==> src/rtl/mbist_march_engine.sv <==
// mbist_march_engine
//   March-test MBIST engine sitting between the CPU memory port and a
//   single-port synchronous-read RAM. In test mode it runs MATS+ or March C-
//   with a solid or checkerboard background. It logs the first failing
//   address, the first failing syndrome and a saturating fail count. In
//   functional mode the CPU drives the RAM through a zero-latency mux.
//
// Parameters: addr_w (address width, N = 2**addr_w words), data_w (word
//   width, even), cnt_w (fail counter width).
// Ports:
//   clk, rst                 rising-edge clock, synchronous active-high reset
//   test_mode                1 = engine owns the memory port, 0 = CPU bypass
//   start, alg_sel, bg_sel   run request; alg 0=MATS+ 1=March C-;
//                            bg 0=solid 1=checkerboard
//   done, fail, fail_addr, fail_bits, fail_cnt   result registers
//   cpu_rd, cpu_wr, cpu_addr, cpu_din            CPU-side memory port
//   read, write, address, din                    RAM-side strobes/addr/data
//   mem_dout, dout           RAM read data (valid one cycle after read),
//                            passed straight to the CPU
//   fsm_state                engine state (IDLE=0 RUN=1 DRAIN=2 DONE=3)
// Handshake: start is a level sampled on each rising edge while the engine
//   is in IDLE or DONE with test_mode=1; it is ignored in RUN and DRAIN.
//   done stays high until the next accepted start or reset.
module mbist_march_engine #(
    parameter int addr_w = 3,
    parameter int data_w = 8,
    parameter int cnt_w  = 4
) (
    input  logic              clk,
    input  logic              rst,
    input  logic              test_mode,
    input  logic              start,
    input  logic              alg_sel,
    input  logic              bg_sel,
    output logic              done,
    output logic              fail,
    output logic [addr_w-1:0] fail_addr,
    output logic [data_w-1:0] fail_bits,
    output logic [cnt_w-1:0]  fail_cnt,
    input  logic              cpu_rd,
    input  logic              cpu_wr,
    input  logic [addr_w-1:0] cpu_addr,
    input  logic [data_w-1:0] cpu_din,
    output logic              read,
    output logic              write,
    output logic [addr_w-1:0] address,
    output logic [data_w-1:0] din,
    input  logic [data_w-1:0] mem_dout,
    output logic [data_w-1:0] dout,
    output logic [1:0]        fsm_state
);

    typedef enum logic [1:0] {IDLE = 2'd0, RUN = 2'd1, DRAIN = 2'd2, DONE = 2'd3} state_t;

    // Op encoding: {is_write, value}; value 0 -> P0 background, 1 -> P1.
    localparam logic [1:0] R0 = 2'b00, R1 = 2'b01, W0 = 2'b10, W1 = 2'b11;

    typedef struct packed {
        logic       last;  // final element of the algorithm
        logic       down;  // address order N-1 -> 0
        logic       two;   // element has two ops per address
        logic [1:0] op0;
        logic [1:0] op1;
    } elem_t;

    localparam logic [addr_w-1:0] addr_one = {{(addr_w-1){1'b0}}, 1'b1};
    localparam logic [cnt_w-1:0]  cnt_one  = {{(cnt_w-1){1'b0}}, 1'b1};

    function automatic elem_t elem_desc(input logic alg, input logic [2:0] idx);
        elem_t e;
        e = '{last: 1'b1, down: 1'b0, two: 1'b0, op0: R0, op1: R0};
        if (!alg) begin
            case (idx)
                3'd0:    e = '{last: 1'b0, down: 1'b0, two: 1'b0, op0: W0, op1: W0};
                3'd1:    e = '{last: 1'b0, down: 1'b0, two: 1'b1, op0: R0, op1: W1};
                default: e = '{last: 1'b1, down: 1'b1, two: 1'b1, op0: R1, op1: W0};
            endcase
        end else begin
            case (idx)
                3'd0:    e = '{last: 1'b0, down: 1'b0, two: 1'b0, op0: W0, op1: W0};
                3'd1:    e = '{last: 1'b0, down: 1'b0, two: 1'b1, op0: R0, op1: W1};
                3'd2:    e = '{last: 1'b0, down: 1'b0, two: 1'b1, op0: R1, op1: W0};
                3'd3:    e = '{last: 1'b0, down: 1'b1, two: 1'b1, op0: R0, op1: W1};
                3'd4:    e = '{last: 1'b0, down: 1'b1, two: 1'b1, op0: R1, op1: W0};
                default: e = '{last: 1'b1, down: 1'b0, two: 1'b0, op0: R0, op1: R0};
            endcase
        end
        return e;
    endfunction

    // P0 is 0 for solid; checkerboard alternates 01.. / 10.. by address parity.
    function automatic logic [data_w-1:0] bg_pat(input logic bg, input logic [addr_w-1:0] a,
                                                  input logic val);
        logic [data_w-1:0] p0;
        p0 = '0;
        if (bg) p0 = a[0] ? {(data_w/2){2'b10}} : {(data_w/2){2'b01}};
        return val ? ~p0 : p0;
    endfunction

    state_t            state, state_nxt;
    logic              alg_q, bg_q;
    logic [2:0]        elem_q;
    logic              op_q;
    logic [addr_w-1:0] addr_q;
    elem_t             cur;
    logic [1:0]        cur_op;
    logic              op_last, addr_end, run_last, nxt_down, start_run;
    logic              rd_pend;
    logic [addr_w-1:0] rd_addr;
    logic [data_w-1:0] rd_exp;
    logic [data_w-1:0] syndrome;
    logic              miscompare;
    logic              bist_rd, bist_wr;

    always_comb begin
        cur      = elem_desc(alg_q, elem_q);
        cur_op   = op_q ? cur.op1 : cur.op0;
        op_last  = !cur.two || op_q;
        addr_end = cur.down ? (addr_q == '0) : (addr_q == '1);
        run_last = op_last && addr_end && cur.last;
        // Direction of the element that follows elem_q, so the address
        // counter can be loaded with its start value without an idle cycle.
        nxt_down = alg_q ? (elem_q == 3'd2 || elem_q == 3'd3) : (elem_q == 3'd1);
    end

    assign start_run = (state == IDLE || state == DONE) && test_mode && start;

    always_comb begin
        state_nxt = state;
        case (state)
            IDLE:    if (start_run) state_nxt = RUN;
            RUN:     if (!test_mode) state_nxt = IDLE;
                     else if (run_last) state_nxt = DRAIN;
            DRAIN:   state_nxt = test_mode ? DONE : IDLE;
            DONE:    if (start_run) state_nxt = RUN;
            default: state_nxt = IDLE;
        endcase
    end

    always_ff @(posedge clk) begin
        if (rst) state <= IDLE;
        else     state <= state_nxt;
    end

    // Sequencer: element index, op-within-address index, address counter.
    always_ff @(posedge clk) begin
        if (rst) begin
            alg_q  <= 1'b0;
            bg_q   <= 1'b0;
            elem_q <= '0;
            op_q   <= 1'b0;
            addr_q <= '0;
        end else if (start_run) begin
            alg_q  <= alg_sel;
            bg_q   <= bg_sel;
            elem_q <= '0;
            op_q   <= 1'b0;
            addr_q <= '0;
        end else if (state == RUN && test_mode) begin
            if (!op_last) begin
                op_q <= 1'b1;
            end else begin
                op_q <= 1'b0;
                if (addr_end) begin
                    elem_q <= elem_q + 3'd1;
                    addr_q <= nxt_down ? '1 : '0;
                end else begin
                    addr_q <= cur.down ? addr_q - addr_one : addr_q + addr_one;
                end
            end
        end
    end

    assign bist_rd = (state == RUN) && !cur_op[1];
    assign bist_wr = (state == RUN) && cur_op[1];

    // One-stage compare pipeline: read address and expected word follow the
    // read into the cycle in which mem_dout is valid.
    always_ff @(posedge clk) begin
        if (rst) begin
            rd_pend <= 1'b0;
            rd_addr <= '0;
            rd_exp  <= '0;
        end else begin
            rd_pend <= bist_rd && test_mode;
            rd_addr <= addr_q;
            rd_exp  <= bg_pat(bg_q, addr_q, cur_op[0]);
        end
    end

    assign syndrome   = mem_dout ^ rd_exp;
    assign miscompare = rd_pend && test_mode && (state == RUN || state == DRAIN) && (|syndrome);

    always_ff @(posedge clk) begin
        if (rst || start_run) begin
            fail      <= 1'b0;
            fail_addr <= '0;
            fail_bits <= '0;
            fail_cnt  <= '0;
        end else if (miscompare) begin
            if (fail_cnt != '1) fail_cnt <= fail_cnt + cnt_one;
            if (!fail) begin
                fail      <= 1'b1;
                fail_addr <= rd_addr;
                fail_bits <= syndrome;
            end
        end
    end

    always_comb begin
        read    = cpu_rd;
        write   = cpu_wr;
        address = cpu_addr;
        din     = cpu_din;
        if (test_mode) begin
            read    = bist_rd;
            write   = bist_wr;
            address = addr_q;
            din     = bg_pat(bg_q, addr_q, cur_op[0]);
        end
    end

    assign dout      = mem_dout;
    assign done      = (state == DONE);
    assign fsm_state = state;

endmodule

==> config.mk <==
export PLATFORM = ihp-sg13g2
export DESIGN_NAME = mbist_march_engine
export DESIGN_NICKNAME = d
export VERILOG_FILES = /design/src/rtl/mbist_march_engine.sv
export SDC_FILE = /design/constraint.sdc
export NUM_CORES = 1
export LEC_CHECK = 0
export BUFFER_PORTS_ARGS = -buffer_cell sg13g2_buf_2
export CAP_MARGIN = 30
export CORE_ASPECT_RATIO = 1.4
export CORE_MARGIN = 20
export CORE_UTILIZATION = 49
export CTS_CLUSTER_SIZE = 4
export DETAILED_ROUTE_END_ITERATION = 10
export PLACE_DENSITY = 0.82
export SYNTH_ARGS = -nofsm -noshare
export SYNTH_HDL_FRONTEND = slang
export SYNTH_SLANG_ARGS = --single-unit
==> constraint.sdc <==
create_clock -name clk -period 1.1 [get_ports clk]
set_input_delay 0.22 -clock clk [delete_from_list [all_inputs] [get_ports clk]]
set_output_delay 0.22 -clock clk [all_outputs]
set_load 0.01 [all_outputs]
==> ihp-sg13g2_excerpts/config.mk <==
# Excerpt of ihp-sg13g2/config.mk
# A value set with ?= is a default, which the design's own settings replace.
export DONT_USE_CELLS += \
sg13g2_lgcp_1 \
sg13g2_sighold \
sg13g2_slgcp_1 \
sg13g2_dfrbp_2
export IO_PLACER_V ?= Metal2
export IO_PLACER_H ?= Metal3
export MIN_ROUTING_LAYER    ?= Metal2
export MAX_ROUTING_LAYER    ?= Metal5
==> ihp-sg13g2_excerpts/tech.lef <==
# Excerpt of ihp-sg13g2/lef/sg13g2_tech.lef
LAYER Metal2
  TYPE ROUTING ;
  DIRECTION VERTICAL ;
  PITCH 0.48 ;
  WIDTH 0.20 ;
END Metal2
LAYER Metal3
  TYPE ROUTING ;
  DIRECTION HORIZONTAL ;
  PITCH 0.42 ;
  WIDTH 0.20 ;
END Metal3
LAYER Metal4
  TYPE ROUTING ;
  DIRECTION VERTICAL ;
  PITCH 0.48 ;
  WIDTH 0.20 ;
END Metal4
LAYER Metal5
  TYPE ROUTING ;
  DIRECTION HORIZONTAL ;
  PITCH 0.42 ;
  WIDTH 0.20 ;
END Metal5
# Excerpt of ihp-sg13g2/lef/sg13g2_stdcell.lef
SITE CoreSite
  CLASS CORE ;
  SIZE 0.48 BY 3.78 ;
END CoreSite
==> ihp-sg13g2_excerpts/setRC.tcl <==
# Excerpt of ihp-sg13g2/setRC.tcl
# kohm/um and pF/um, for estimates until the routed wires are extracted.
set_layer_rc -layer Metal2 -resistance 2.53519E-03 -capacitance 1.69121E-04
set_layer_rc -layer Metal3 -resistance 1.54329E-03 -capacitance 1.82832E-04
set_layer_rc -layer Metal4 -resistance 6.31424E-04 -capacitance 1.66454E-04
set_layer_rc -layer Metal5 -resistance 6.84051E-04 -capacitance 8.57431E-05
set_wire_rc -signal -resistance 2.07259E-03 -capacitance 1.73072E-04
set_wire_rc -clock -resistance 2.48603E-03 -capacitance 1.44812E-04
==> ihp-sg13g2_excerpts/cells.lib <==
/* An excerpt, not the whole library; the values are those that the flow read. It holds, for a
   selection of cell families, the type with the most instances after synthesis of run 1. Some cells
   of the worst setup path after synthesis of run 1 are included. Some of that path's arcs have
   their delay table, in full. Where several tables fit an arc's edges, the slowest sets its delay;
   tables that set no delay on this path are left out. Further tables are examples, with their first
   few index points only. Other cells, attributes and tables are omitted. */
/* ihp-sg13g2/lib/sg13g2_stdcell_typ_1p20V_25C.lib */
library (sg13g2_stdcell_typ_1p20V_25C) {
  delay_model : table_lookup;
  capacitive_load_unit (1,pf);
  leakage_power_unit : "1pW";
  time_unit : "1ns";
  voltage_unit : "1V";
  input_threshold_pct_fall : 50;
  input_threshold_pct_rise : 50;
  nom_temperature : 25;
  nom_voltage : 1.2;
  output_threshold_pct_fall : 50;
  output_threshold_pct_rise : 50;
  slew_lower_threshold_pct_fall : 20;
  slew_lower_threshold_pct_rise : 20;
  slew_upper_threshold_pct_fall : 80;
  slew_upper_threshold_pct_rise : 80;
  operating_conditions (sg13g2_stdcell_typ_1p20V_25C) {
    process : 1;
    temperature : 25;
    voltage : 1.2;
  }
  power_lut_template (POWER_7x7ds1) {
    variable_1 : input_transition_time;
    variable_2 : total_output_net_capacitance;
  }
  lu_table_template (TIMING_DELAY_7x7ds1) {
    variable_1 : input_net_transition;
    variable_2 : total_output_net_capacitance;
  }
  power_lut_template (passive_POWER_7x1ds1) {
    variable_1 : input_transition_time;
  }
  cell (sg13g2_a21oi_1) {
    area : 9.072;
    cell_leakage_power : 114.477;
    pin (Y) {
      direction : "output";
      function : "!((A1*A2)+B1)";
      internal_power () {
        related_pin : "B1";
        rise_power (POWER_7x7ds1) {
          index_1 ("0.0186, 0.0966");
          index_2 ("0.001, 0.0234");
          values ( \
            "0.00220478, 0.00264468", \
            "0.00214634, 0.00240001" \
          );
        }
      }
    }
    pin (A1) {
      direction : "input";
      capacitance : 0.00301392;
      rise_capacitance : 0.00298592;
      fall_capacitance : 0.00304192;
    }
    pin (A2) {
      direction : "input";
      capacitance : 0.00304949;
      rise_capacitance : 0.00309582;
      fall_capacitance : 0.00300316;
    }
    pin (B1) {
      direction : "input";
      capacitance : 0.00287829;
      rise_capacitance : 0.0029488;
      fall_capacitance : 0.00280779;
    }
  }
  cell (sg13g2_a221oi_1) {
    area : 14.5152;
    pin (Y) {
      direction : "output";
      function : "!((A1*A2)+(B1*B2)+C1)";
      timing () {
        related_pin : "B1";
        timing_sense : negative_unate;
        timing_type : combinational;
        when : "(A1 * !A2 * B2 * !C1)";
        cell_rise (TIMING_DELAY_7x7ds1) {
          index_1 ("0.0186, 0.0966, 0.174, 0.3294, 0.6408, 1.263, 2.5074");
          index_2 ("0.001, 0.0234, 0.039, 0.0648, 0.108, 0.18, 0.3");
          values ( \
            "0.0954356, 0.296232, 0.433787, 0.660945, 1.04095, 1.67418, 2.72955", \
            "0.122105, 0.32595, 0.464102, 0.691878, 1.0722, 1.70558, 2.76193", \
            "0.141586, 0.351917, 0.490416, 0.718543, 1.0994, 1.73289, 2.78956", \
            "0.169938, 0.40228, 0.54362, 0.772564, 1.15366, 1.78748, 2.84372", \
            "0.207464, 0.48954, 0.64349, 0.881386, 1.26593, 1.90095, 2.95675", \
            "0.254606, 0.618826, 0.801697, 1.06937, 1.4767, 2.12261, 3.17955", \
            "0.323366, 0.80188, 1.03714, 1.36095, 1.83484, 2.5348, 3.6255" \
          );
        }
      }
    }
    pin (A1) {
      direction : "input";
      capacitance : 0.00296655;
      rise_capacitance : 0.00294125;
      fall_capacitance : 0.00299185;
    }
    pin (A2) {
      direction : "input";
      capacitance : 0.00300247;
      rise_capacitance : 0.00305076;
      fall_capacitance : 0.00295419;
    }
    pin (B1) {
      direction : "input";
      capacitance : 0.00292453;
      rise_capacitance : 0.00291621;
      fall_capacitance : 0.00293285;
    }
    pin (B2) {
      direction : "input";
      capacitance : 0.00302059;
      rise_capacitance : 0.00308525;
      fall_capacitance : 0.00295594;
    }
    pin (C1) {
      direction : "input";
      capacitance : 0.0028559;
      rise_capacitance : 0.00293337;
      fall_capacitance : 0.00277843;
    }
  }
  cell (sg13g2_buf_16) {
    area : 45.36;
    pin (X) {
      direction : "output";
      function : "A";
      timing () {
        related_pin : "A";
        timing_sense : positive_unate;
        timing_type : combinational;
        cell_rise (TIMING_DELAY_7x7ds1) {
          index_1 ("0.0186, 0.0966, 0.174, 0.3294, 0.6408, 1.263, 2.5074");
          index_2 ("0.001, 0.3744, 0.624, 1.0368, 1.728, 2.88, 4.8");
          values ( \
            "0.0559696, 0.129942, 0.174003, 0.246122, 0.366899, 0.567565, 0.901839", \
            "0.09361, 0.168776, 0.212744, 0.284899, 0.405533, 0.606663, 0.940961", \
            "0.118026, 0.195208, 0.238981, 0.311206, 0.431669, 0.632459, 0.966917", \
            "0.153532, 0.234971, 0.278392, 0.350112, 0.470125, 0.670778, 1.00496", \
            "0.20233, 0.294003, 0.336776, 0.408536, 0.527923, 0.72739, 1.06152", \
            "0.267844, 0.375442, 0.419163, 0.490642, 0.60992, 0.808407, 1.14129", \
            "0.357741, 0.487835, 0.534002, 0.609052, 0.728364, 0.926306, 1.25873" \
          );
        }
      }
    }
    pin (A) {
      direction : "input";
      capacitance : 0.0170499;
      rise_capacitance : 0.0173358;
      fall_capacitance : 0.016764;
    }
  }
  cell (sg13g2_dfrbpq_1) {
    area : 48.9888;
    cell_leakage_power : 510.516;
    pin (Q) {
      direction : "output";
      function : "IQ";
    }
    pin (CLK) {
      direction : "input";
      capacitance : 0.00276968;
      rise_capacitance : 0.00296935;
      fall_capacitance : 0.00253673;
      internal_power () {
        rise_power (passive_POWER_7x1ds1) {
          index_1 ("0.0186, 0.0966");
          values ( \
            "0.0110468, 0.0106605" \
          );
        }
      }
    }
    pin (D) {
      direction : "input";
      capacitance : 0.00141962;
      rise_capacitance : 0.00140953;
      fall_capacitance : 0.00142972;
    }
    pin (RESET_B) {
      direction : "input";
      capacitance : 0.00508666;
      rise_capacitance : 0.00509659;
      fall_capacitance : 0.00507838;
    }
    ff (IQ,IQN) {
      clear : "RESET_B'";
      clocked_on : "CLK";
      next_state : "D";
    }
  }
  cell (sg13g2_mux2_2) {
    area : 19.9584;
    pin (X) {
      direction : "output";
      function : "(!S*A0)+(S*A1)";
      timing () {
        related_pin : "S";
        timing_sense : negative_unate;
        timing_type : combinational;
        when : "(A0 * !A1)";
        cell_fall (TIMING_DELAY_7x7ds1) {
          index_1 ("0.0186, 0.0966, 0.174, 0.3294, 0.6408, 1.263, 2.5074");
          index_2 ("0.001, 0.0468, 0.078, 0.1296, 0.216, 0.36, 0.6");
          values ( \
            "0.15996, 0.238554, 0.27659, 0.335951, 0.43254, 0.592519, 0.858846", \
            "0.193317, 0.272163, 0.310003, 0.369416, 0.466192, 0.626262, 0.892759", \
            "0.214624, 0.293276, 0.331283, 0.390525, 0.48729, 0.647503, 0.913652", \
            "0.245266, 0.323874, 0.36169, 0.42102, 0.517797, 0.677954, 0.944068", \
            "0.28999, 0.36845, 0.406695, 0.465923, 0.56268, 0.722743, 0.98889", \
            "0.352524, 0.431608, 0.469421, 0.528779, 0.62552, 0.785975, 1.05203", \
            "0.437078, 0.517357, 0.555379, 0.61486, 0.71183, 0.872073, 1.13843" \
          );
        }
      }
    }
    pin (A0) {
      direction : "input";
      capacitance : 0.00277208;
      rise_capacitance : 0.00281155;
      fall_capacitance : 0.0027326;
    }
    pin (A1) {
      direction : "input";
      capacitance : 0.00287527;
      rise_capacitance : 0.00291488;
      fall_capacitance : 0.00283566;
    }
    pin (S) {
      direction : "input";
      capacitance : 0.00504218;
      rise_capacitance : 0.0050886;
      fall_capacitance : 0.00499575;
    }
  }
  cell (sg13g2_o21ai_1) {
    area : 9.072;
    cell_leakage_power : 126.64;
    pin (Y) {
      direction : "output";
      function : "!((A1+A2)*B1)";
    }
    pin (A1) {
      direction : "input";
      capacitance : 0.00337155;
      rise_capacitance : 0.00346418;
      fall_capacitance : 0.00327892;
    }
    pin (A2) {
      direction : "input";
      capacitance : 0.0033406;
      rise_capacitance : 0.00352754;
      fall_capacitance : 0.00315366;
    }
    pin (B1) {
      direction : "input";
      capacitance : 0.00320963;
      rise_capacitance : 0.00329962;
      fall_capacitance : 0.00311964;
    }
  }
}
## Word level (Yosys, flattened, before mapping)

Index checks and enable logic that the tools add are counted.

- Mux-type cells: 25
- Reductions and logical operators: 29
- Add/sub/neg operators: 4
- Bitwise gates (word level): 4
- Eq/ne operators: 11

Operator list:

| operator | number |
|---|---|
| $mux W8 | 7 |
| $pmux W7 S5 | 1 |
| $not A8 Y8 | 2 |
| $pmux W7 S2 | 1 |
| $mux W3 | 4 |
| $logic_and A1 B1 Y1 | 11 |
| $mux W2 | 5 |
| $reduce_and A2 Y1 | 4 |
| $reduce_or A8 Y1 | 1 |
| $xor A8 B8 Y8 | 1 |
| $mux W7 | 1 |
| $add A3 B1 Y3 const B | 2 |
| $eq A3 B2 Y1 const B | 2 |
| $eq A3 B3 Y1 const B | 2 |
| $logic_not A3 Y1 | 2 |
| $pmux W2 S3 | 1 |
| $logic_or A1 B1 Y1 | 5 |
| $mux W1 | 5 |
| $add A4 B1 Y4 const B | 1 |
| $eq A2 B2 Y1 const B | 2 |
| $ne A4 B4 Y1 const B | 1 |
| $reduce_or A2 Y1 | 2 |
| $eq A3 B1 Y1 const B | 1 |
| $ne A3 B3 Y1 const B | 1 |
| 7 further kinds | 8 |

- Input port bits: 27
- Logic and storage cells: 86
- Register bits: 39
- Output and inout port bits: 40

## Depth between registers and ports, before layout

Gate-level depths: netlist of run 1.

- Depth after elaboration: 10
- Depth in mapped cells: 7
- Mapped depth without buffers: 5

## Least setup slack after synthesis of run 1

Ideal clock, no wire load.

- Path kind: register to register
- From: reg elem_q[0]
- To: reg state[0] (netlist: fsm_state[0])
- Cell stages (with the launch flop): 7
- Slack: -0.065 ns
- Data required time: 0.962 ns
- Data arrival time: 1.027 ns
- Path buffers: 1
- Setup time: 0.138 ns
- Path through: dfrbpq_1 buf_16 mux2_2 a21oi_2 mux2_2 a21o_1 a221oi_1

- Cells in the longest elaborated chain, start to end: 9
- Elaborated cells between the ends (all ways): 15
- Those cells by class: eq/ne: 5; mux: 4; reduce/logical: 6

Ends and longest elaborated chain:

| item | RTL line | RTL |
|---|---|---|
| from (decl) | 102 | `logic [2:0] elem_q;` |
| from (signal assigned) | 165 | `elem_q <= elem_q + 3'd1;` |
| $eq A3 B3 Y1 (tied with other cells) | 79 | `case (idx)` |
| $pmux W7 S5 / $pmux W7 S2 (equally long branches) | 79, 73 |  |
| $mux W7 (*) | 72 | `if (!alg) begin` |
| $logic_not A1 Y1 | 118 | `op_last = !cur.two \|\| op_q;` |
| $logic_or A1 B1 Y1 | 118 |  |
| $logic_and A1 B1 Y1 | 120 | `run_last = op_last && addr_end && cur.last;` |
| $logic_and A1 B1 Y1 (*) | 120 |  |
| $ne A3 B3 Y1 (no line) (*) | n/a |  |
| $reduce_and A2 Y1 (no line) (*) | n/a |  |
| to (signal assigned) | 142 | `else state <= state_nxt;` |
| to (decl) | 100 | `state_t state, state_nxt;` |

Every way passes the cells marked *; elsewhere a longest branch is shown, timed or not.
A chain may end at the register's enable or synchronous reset.

## Final worst setup path of run 1

- From: reg elem_q[1]
- To: out din[4]

- Cells in the longest elaborated chain, start to end: 6
- Elaborated cells between the ends (all ways): 11
- Those cells by class: eq/ne: 4; mux: 6; reduce/logical: 1

Ends and longest elaborated chain:

| item | RTL line | RTL |
|---|---|---|
| $eq A3 B3 Y1 (tied with other cells) | 79 |  |
| $pmux W7 S5 / $pmux W7 S2 (equally long branches) | 79, 73 |  |
| $mux W7 (*) | 72 |  |
| $mux W2 (*) | 117 | `cur_op = op_q ? cur.op1 : cur.op0;` |
| $mux W8 (*) | 97 | `return val ? ~p0 : p0;` |
| $mux W8 (*) | 215 | `if (test_mode) begin` |
| to (decl) | 47 | `output logic [data_w-1:0] din,` |

Marked as above.

## Use of the excerpt's cells after synthesis of run 1

Cells by type:

| cell type | number | area of all instances (um^2) |
|---|---|---|
| dfrbpq_1 | 33 | 1616.6 |
| a21oi_1 | 23 | 208.7 |
| o21ai_1 | 20 | 181.4 |
| a221oi_1 | 5 | 72.6 |
| mux2_2 | 3 | 59.9 |
| buf_16 | 1 | 45.4 |
| other types (28) | 168 | 1845.1 |
| total | 253 | 4029.6 |

## Worst setup path after synthesis of run 1, arc by arc

Ideal clock, no wire load.

- Path kind: register to register
- Launch clock arrival: 0.0000 ns

Arc by arc:

| cell type | arc | edges | input transition (ns) | fanout | output load (pF) | arc delay (ns) |
|---|---|---|---|---|---|---|
| dfrbpq_1 | CLK to Q | rise to rise | 0.0000 | 1 | 0.0173 | 0.1948 |
| buf_16 | A to X | rise to rise | 0.0798 | 10 | 0.0317 | 0.0917 |
| mux2_2 | S to X | rise to fall | 0.0247 | 2 | 0.0091 | 0.1765 |
| a21oi_2 | A2 to Y | fall to rise | 0.0461 | 4 | 0.0182 | 0.1121 |
| mux2_2 | S to X | rise to fall | 0.1030 | 8 | 0.0232 | 0.2332 |
| a21o_1 | A1 to X | fall to fall | 0.0667 | 1 | 0.0029 | 0.1160 |
| a221oi_1 | B1 to Y | fall to rise | 0.0279 | 1 | 0.0014 | 0.1023 |

- Data arrival time: 1.0266 ns
- Data required time: 0.9618 ns
- Slack: -0.0648 ns

==> out/metrics.cfg, run 1 <==
[status]
status=complete, but fails checks
violations=negative setup slack

[yosys]
synth.most_common_cell=dfrbpq_1
yosys.area.top_type=dfrbpq_1
synth_area_sq_um=4030
yosysSeqAreaShare=0.401
ys.flop_type=dfrbpq_1
synth_seq_cells=33
syn_avg_cell_area_sq_um=15.9
synthCells=253
ys_warn_count=1
synth_cell_types=34
synth_area_leaders=dfrbpq_1 (40%), mux2_1 (7.2%), a21oi_1 (5.2%)
ys_top_cells_by_count=dfrbpq_1 (33), a21oi_1 (23), o21ai_1 (20)
synth.top_cell.area_share=0.401

[finish]
final_nets=463
syn2layout_area_growth_pct=42.8
antenna_cells=0
fillers=372
layout-drive-gt1-share=0.351

[critical_path]
crit_path_end_kind=primary output
cp_cell_sequence=nand2_2 -> nand2_2 -> a221oi_1 -> xnor2_1 -> buf_2 -> mux2_1 -> buf_2
critPathKind=flip-flop to primary output
slowest_delay_ns=0.21
cp-start-kind=flip-flop
cp_top_family=buffers and inverters
crit_arrival_ns=1.18
cp.required_ns=0.88
critPathBufInv=2
critPathMaxFanout=5
crit_slowest_cell=a221oi_1

[detailed_routing]
drt_iter0_drc=207
drc=0
first_pass_iters=4
drt_wl_total_mm=9.90
wl_metal2_mm=5.39
route.metal4.wl_microns=633
wl_per_cell_microns=22.5
via_per_inst=5.38
via_count=2372
dr_wl_metal3_mm=3.88
antenna_left=0

[timing]
drv_fanout=0
hold_violations=0
final.setup.worst_slack_ns=-0.302
post-route-period-util=1.27
setup_viol=24
worst_pin_slew_ns=0.212
tns_ns=-3.87
drv_slew=0
final.min_clock_period_ns=1.40
clock_skew_ns=0.00802
slew_headroom=0.915
timing.fmax_mhz=713
rsz0062_at_grt=true

[cts]
clk_path_buf_depth=2
clk_latency_ns=0.22
clkSlewWorstSetupHoldPaths_ns=0.04
cts_tree=done
cts_sinks=33
root_buffer=buf_4
numCtsBuffers=9
h-tree-depth=3
holdBufCountCts=0

[placed_design]
gp_congestion=0.591
io_buffers=66
dp_hpwl_mm=7.73
dp_slack_ns=-0.182

[global_routing]
overflow=0
grt_pass1_vias=2279
antenna_found_initial=0
grt_first_pass_wirelength_mm=14.8
grt_use_total=0.0776
grt_max_degree=9

[power]
power_uw=2560
vdd_drop_max_mv=5.08
p_leak_uw=0.165
power-per-cell-area_nw_per_um2=445

[die]
fp-row-count=27
fp.dieH_microns=147
die_area_sq_um=17200
initial_core_util=0.517
io_pins=67
nWellTaps=0
die_x_microns=117
coreArea_sq_um=7790

[hold_path]
hp-class=primary input to flip-flop

[run]
drv_cap=0

-- layer usage --
layer,track usage,part of all wire
Metal2,0.219,0.54
Metal3,0.107,0.39
Metal4,0,0.064
Metal5,0,0
-- flip-flops by register name (all words and copies together), names as in the netlist --
signal     flops
fsm_state      2
alg_q          1
fail_cnt       4
elem_q         3
op_q           1
bg_q           1
rd_pend        1
rd_addr        3
fail           1
fail_bits      8
addr_q         3
rd_exp         2
fail_addr      3
-- power breakdown --
part,switching [uW],internal (uW),total [uW]
sequential,8.48,1640,1650
clock,309,319,628
combinational,147,137,284
-- final timing paths --
check                                   from      endpoint  slack [ns]  cells past startpoint
worst min register to register  fail_bits[3]  fail_bits[3]        0.29                      2
worst min-delay path                     rst    rd_addr[1]        0.16                      2
worst max-delay path               elem_q[1]        din[4]       -0.30                      7
worst max register to register     elem_q[0]  fsm_state[0]       -0.17                      7
-- layout make-up --
cell class | instances | area (sq um) | share of cell area
multi-input combinational | 179 | 2090 | 0.364
clock buffer | 9 | 131 | 0.0227
inverter | 14 | 90.7 | 0.0158
tie | 33 | 240 | 0.0416
sequential | 33 | 1630 | 0.283
clock inverter | 7 | 38.1 | 0.00662
timing repair buffer | 166 | 1530 | 0.266
-- kinds of logic after synthesis --
family | Yosys count | share of synthesized area
muxes | 19 | 0.0869
buffers and inverters | 40 | 0.111
and+or+nand+nor | 86 | 0.196
other | 1 | 0.00180
DFF | 33 | 0.401
xor gates and xnor gates | 12 | 0.0432
AOI/OAI and AO/OA | 62 | 0.159
-- through the flow --
stage                      util  hold slack, ns  instance area (sq um)  std cells
after floorplan               -           0.267                   4280        285
after global placement    0.662           0.268                   5160        405
after global routing      0.739           0.140                   5750        441
after CTS                 0.713           0.148                   5550        434
after detailed placement  0.662           0.282                   5160        405
final                     0.739           0.162                   5750        441
-- timing repair --
action,in CTS,in global routing
setup endpoints to repair,34,38
setup buffers,14,9
pin swaps,18,15
gates resized for setup,21,28
-- layout by cell type, fill, tap and decap left out, types with 2 or more instances in the layout --
master / netlist / routed
buf_4: 1 / 11
a221oi_1: 5 / 5
nand2b_1: 2 / 2
nor2_2: 2 / 2
xor2_1: 9 / 9
o21ai_1: 20 / 20
mux2_1: 16 / 16
nand2_1: 15 / 13
and2_1: 9 / 8
a21oi_1: 23 / 16
buf_2: 4 / 88
nor3_1: 16 / 6
dfrbpq_2: 0 / 7
buf_8: 8 / 7
dfrbpq_1: 33 / 26
nand3_1: 13 / 13
and4_1: 2 / 2
tiehi: 1 / 33
xnor2_1: 3 / 3
mux2_2: 3 / 3
nand2_2: 0 / 2
buf_1: 12 / 68
nor2_1: 11 / 11
nor2b_1: 5 / 4
a21oi_2: 6 / 13
inv_1: 14 / 19
nor3_2: 4 / 14
a22oi_1: 5 / 5
a21o_1: 3 / 2
No activity file was read; power rests on OpenSTA's default activity.
==> inputs of run 2 (changes only) <==
--- a/config.mk
+++ b/config.mk
@@ -9,10 +9,10 @@
 export CAP_MARGIN = 30
 export CORE_ASPECT_RATIO = 1.4
 export CORE_MARGIN = 20
-export CORE_UTILIZATION = 49
+export CORE_UTILIZATION = 54
 export CTS_CLUSTER_SIZE = 4
 export DETAILED_ROUTE_END_ITERATION = 10
-export PLACE_DENSITY = 0.82
+export PLACE_DENSITY = 0.86
 export SYNTH_ARGS = -nofsm -noshare
 export SYNTH_HDL_FRONTEND = slang
 export SYNTH_SLANG_ARGS = --single-unit
==> constraint.sdc (replaced) <==
create_clock -name clk -period 1.4 [get_ports clk]
set_input_delay 0.28 -clock clk [delete_from_list [all_inputs] [get_ports clk]]
set_output_delay 0.28 -clock clk [all_outputs]
set_load 0.01 [all_outputs]
==> out/metrics.cfg, run 2 (synthesis gave the netlist of run 1 again) <==
[status]
status=complete, but fails checks
violations=negative setup slack

[finish]
final_common_cell=buf_2
final_cells=379
largest_reg_flops=8
top_register=fail_bits
reg_top3=fail_bits x8, fail_cnt x4
final_nets=401
layout-drive-gt1-share=0.296
syn2layout_area_growth_pct=24.2
antenna_cells=0
final_cell_mix=buf_2 (73), tiehi (33), dfrbpq_1 (28), buf_1 (28), a21oi_1 (22)

[global_routing]
overflow=0
antenna_found_initial=0
grt_pass1_vias=2017
grt_first_pass_wirelength_mm=13.1
grt_use_total=0.0756
grt_max_degree=9

[detailed_routing]
route.metal4.wl_microns=418
drc=0
via_per_inst=5.59
drt_iter0_drc=160
dr_wl_metal3_mm=3.74
drt_wl_total_mm=8.80
antenna_left=0
via_count=2119
first_pass_iters=4
wl_per_cell_microns=23.2
wl_metal2_mm=4.64

[critical_path]
crit_slowest_cell=dfrbpq_2
cp.required_ns=1.12
slowest_delay_ns=0.21
critPathKind=flip-flop to primary output
crit_path_end_kind=primary output
crit_arrival_ns=1.21
cp_common_cell=buf_2
cp_cell_sequence=or2_1 -> a21oi_2 -> a221oi_1 -> buf_1 -> xnor2_1 -> buf_2 -> mux2_1 -> buf_2
critPathMaxFanout=5
cp-start-kind=flip-flop

[timing]
tns_ns=-0.512
final.setup.worst_slack_ns=-0.0941
clock_skew_ns=0.00698
slew_headroom=0.904
worst_pin_slew_ns=0.242
setup_viol=8
post-route-period-util=1.07
hold_violations=0
drv_fanout=0
timing.fmax_mhz=669
drv_slew=0
rsz0062_at_grt=true
final.min_clock_period_ns=1.49

[hold_path]
hp-class=primary input to flip-flop

[cts]
cts_sinks=33
clk_path_buf_depth=2
clk_latency_ns=0.22
cts_tree=done
root_buffer=buf_4
clkSlewWorstSetupHoldPaths_ns=0.04
numCtsBuffers=9
h-tree-depth=3

[die]
fp.dieH_microns=142
coreArea_sq_um=7120
die_x_microns=113
io_pins=67
nWellTaps=0
fp-row-count=26
die_area_sq_um=16100
initial_core_util=0.566

[placed_design]
dp_hpwl_mm=6.99
place_inst=351
io_buffers=66
gp_congestion=0.540

[power]
power-per-cell-area_nw_per_um2=396
vdd_drop_max_mv=2.87
p_leak_uw=0.161

[run]
drv_cap=0

run 2: through the flow:
stage	hold WS, ns	setup WS, ns	area (sq um)	total power, uW	utilization
5_1_grt	0.228	-0.182	5010	2060	0.703
2_1_floorplan	0.267	0.181	4260	1420	-
6_report	0.236	-0.0941	5010	1980	0.703
4_1_cts	0.226	-0.0896	4930	1990	0.693
3_3_place_gp	0.277	0.0756	4680	1490	0.657
3_5_place_dp	0.286	0.00583	4680	1500	0.657
run 2: worst paths after layout:
| path | endpoint | from | cells after the start | slack (ns) |
|---|---|---|---|---|
| max | din[0] | elem_q[1] | 8 | -0.09 |
| min | alg_q | alg_sel | 3 | 0.24 |
| max reg2reg | elem_q[0] | elem_q[1] | 9 | 0.05 |
| min reg2reg | fail_bits[3] | fail_bits[3] | 2 | 0.29 |
run 2: layer usage:
layer	share of wire	global-route usage	vias up
Metal1	-	-	1112
Metal2	0.53	0.197	940
Metal3	0.43	0.113	67
Metal4	0.047	0.00304	0
Metal5	0	0	-
run 2: critical path, delay by kind of cell (launching register included):
kind / cells / cell delay, ns
mux: 1 / 0.10
flops: 1 / 0.21
xor+xnor: 1 / 0.08
buf+inv: 3 / 0.32
compound gates: 2 / 0.18
simple gates: 1 / 0.10
run 2: repair_timing:
action                                  in CTS  in global routing
setup buffers                                9                  5
endpoints found under the setup margin       9                 13
pin swaps                                    5                  3
hold buffers                                 0                  0
resized for setup                           12                  9
run 2: area by class of cell:
class,instances,area [sq um]
fillers,348,2120
multi-input cells,179,1970
flip-flops and latches,33,1630
repair buffers,104,918
tie cells,33,240
clock buffers,9,131
inverters,14,79.8
clock inverters,7,38.1
run 2: power breakdown:
| part | internal [uW] | total (uW) | switching [uW] |
|---|---|---|---|
| Clock | 250 | 491 | 241 |
| Sequential | 1290 | 1300 | 9.93 |
| Combinational | 89.3 | 193 | 104 |
==> inputs of run 3 (changes only) <==
--- a/config.mk
+++ b/config.mk
@@ -5,14 +5,15 @@
 export SDC_FILE = /design/constraint.sdc
 export NUM_CORES = 1
 export LEC_CHECK = 0
+export ABC_AREA = 1
 export BUFFER_PORTS_ARGS = -buffer_cell sg13g2_buf_2
 export CAP_MARGIN = 30
 export CORE_ASPECT_RATIO = 1.4
 export CORE_MARGIN = 20
-export CORE_UTILIZATION = 54
+export CORE_UTILIZATION = 52
 export CTS_CLUSTER_SIZE = 4
 export DETAILED_ROUTE_END_ITERATION = 10
-export PLACE_DENSITY = 0.86
+export PLACE_DENSITY = 0.85
 export SYNTH_ARGS = -nofsm -noshare
 export SYNTH_HDL_FRONTEND = slang
 export SYNTH_SLANG_ARGS = --single-unit
==> out/metrics.cfg, run 3 <==
[timing]
worst_pin_slew_ns=0.199
post-route-period-util=1.10
final.setup.worst_slack_ns=-0.137
slew_headroom=0.921
timing.fmax_mhz=651
clock_skew_ns=0.00488
tns_ns=-0.978
setup_viol=9
drv_fanout=0
hold_violations=0
drv_slew=0
rsz0062_at_grt=true
final.min_clock_period_ns=1.54

[critical_path]
cp.required_ns=1.12
crit_path_end_kind=primary output
critPathMaxFanout=4
crit_arrival_ns=1.26
critPathKind=flip-flop to primary output
cp-start-kind=flip-flop

[detailed_routing]
via_per_inst=5.21
via_count=2011
drt_iter0_drc=129
wl_per_cell_microns=20.2
drc=0
drt_wl_total_mm=7.78
antenna_left=0
first_pass_iters=4

[power]
vdd_drop_max_mv=4.01
share_clk_of_total_power=0.202
power-per-cell-area_nw_per_um2=505
seqPwrFrac=0.597
combPwrFrac=0.201
intPower_uw=1820
p_sw_uw=560
p_leak_uw=0.142
power_switching_share=0.235

[finish]
reg_top3=fail_bits x8, fail_cnt x4
syn2layout_area_growth_pct=34.4
final_cell_mix=buf_2 (69), inv_1 (44), o21ai_1 (33), tiehi (33), dfrbpq_1 (30)
fillers=306
layout-drive-gt1-share=0.308
antenna_cells=0
final_common_cell=buf_2
largest_reg_flops=8
top_register=fail_bits
final_nets=408
final_cells=386

[yosys]
syn_avg_cell_area_sq_um=13.8
ys_warn_count=1
yosys.area.top_type=dfrbpq_1
synth.most_common_cell=inv_1
ys.flop_type=dfrbpq_1
synth_seq_cells=33
synthCells=254
ys_top_cells_by_count=inv_1 (37), dfrbpq_1 (33), o21ai_1 (33)
synth.top_cell.area_share=0.460
yosysSeqAreaShare=0.460
synth_area_sq_um=3510
synth_cell_types=26
synth_area_leaders=dfrbpq_1 (46%), o21ai_1 (8.5%), a21oi_1 (7.7%)

[hold_path]
hp-class=primary input to flip-flop

[global_routing]
grt_first_pass_wirelength_mm=11.9
overflow=0
antenna_found_initial=0
grt_max_degree=9
grt_use_total=0.0738
grt_pass1_vias=1848

[cts]
clkSlewWorstSetupHoldPaths_ns=0.04
cts_sinks=33
holdBufCountCts=0
clk_latency_ns=0.22
root_buffer=buf_4
cts_tree=done
clk_path_buf_depth=2
numCtsBuffers=9
h-tree-depth=3

[die]
io_pins=67
nWellTaps=0
initial_core_util=0.538
die_x_microns=109
die_area_sq_um=15000
coreArea_sq_um=6530
fp.dieH_microns=137
fp-row-count=25

[status]
violations=negative setup slack
status=complete, but fails checks

[placed_design]
place_inst=352
gp_congestion=0.552
dp_hpwl_mm=6.02
io_buffers=66

[run]
drv_cap=0

[run 3: cell types whose count changed after synthesis, moves of 9 or more]
cell	previous run	this run
inv_1	14	37
mux2_1	16	0
nand2_1	15	24
nor3_1	16	6
o21ai_1	20	33
[run 3: layer usage]
metal	share of wire	vias to the layer above	routed length [microns]	GRT usage
Metal2	0.57	880	4440	0.219
Metal1	-	1057	-	-
Metal4	0.070	0	543	0
Metal5	0	-	0	0
Metal3	0.36	74	2800	0.0933
[run 3: area by class of cell]
cell class,count,area (sq um),share of cell area
clock buffers,9,131,0.0276
clock inverters,7,38.1,0.00806
inverters,44,256,0.0541
multi-input cells,162,1550,0.329
flip-flops and latches,33,1620,0.343
tie cells,33,240,0.0507
repair buffers,98,885,0.187
[run 3: path summary, 6_finish.rpt]
| check | start | end | slack [ns] | cells after the start |
|---|---|---|---|---|
| hold reg to reg | rd_addr[2] | fail_addr[2] | 0.28 | 2 |
| setup / recovery | elem_q[2] | din[2] | -0.14 | 9 |
| setup reg to reg | elem_q[2] | addr_q[2] | 0.02 | 12 |
| hold / removal | alg_sel | alg_q | 0.23 | 3 |
[run 3: cell families (layout without fill, tap and decap cells)]
| kind of cell | Yosys count | in the layout | synth area share |
|---|---|---|---|
| AO/OA/AOI/OAI | 64 | 64 | 0.167 |
| other | 1 | 33 | 0.00207 |
| AND/OR/NAND/NOR | 87 | 87 | 0.219 |
| XOR/XNOR | 11 | 11 | 0.0454 |
| flip-flops | 33 | 33 | 0.460 |
| buffers and inverters | 58 | 158 | 0.107 |
[run 3: timing repair]
action | in CTS | in global routing
gates resized for setup | 8 | 9
setup buffers | 19 | 6
setup endpoints to repair | 8 | 16
pin swaps | 6 | 6
hold endpoints to repair | 0 | 0
[run 3: stage by stage]
stage	hold slack, ns	cell area, sq um	utilization	worst slack (ns)	total power, uW
after floorplan	0.256	3750	-	0.233	1720
after global placement	0.266	4350	0.665	0.105	1870
after detailed placement	0.266	4350	0.665	0.0555	1890
after CTS	0.216	4670	0.716	-0.107	2400
after global routing	0.207	4720	0.723	-0.243	2510
final	0.226	4720	0.723	-0.137	2380
[run 3: worst max-delay path, cell delays in order (launching register included)]
cell and delay, ns:
dfrbpq_2 0.22, inv_4 0.03, nand2_2 0.06, o21ai_1 0.11
nand3_1 0.13, nand2_2 0.06, xor2_1 0.13, nand2b_2 0.13
o21ai_1 0.06, buf_2 0.10
[run 3: power groups by stage]
stage,combinational [uW],clock (uW),sequential [uW]
after floorplan,288,0,1430
after CTS,475,499,1420
after global placement,439,0,1440
final,480,481,1420
after detailed placement,449,0,1440
after global routing,537,546,1430
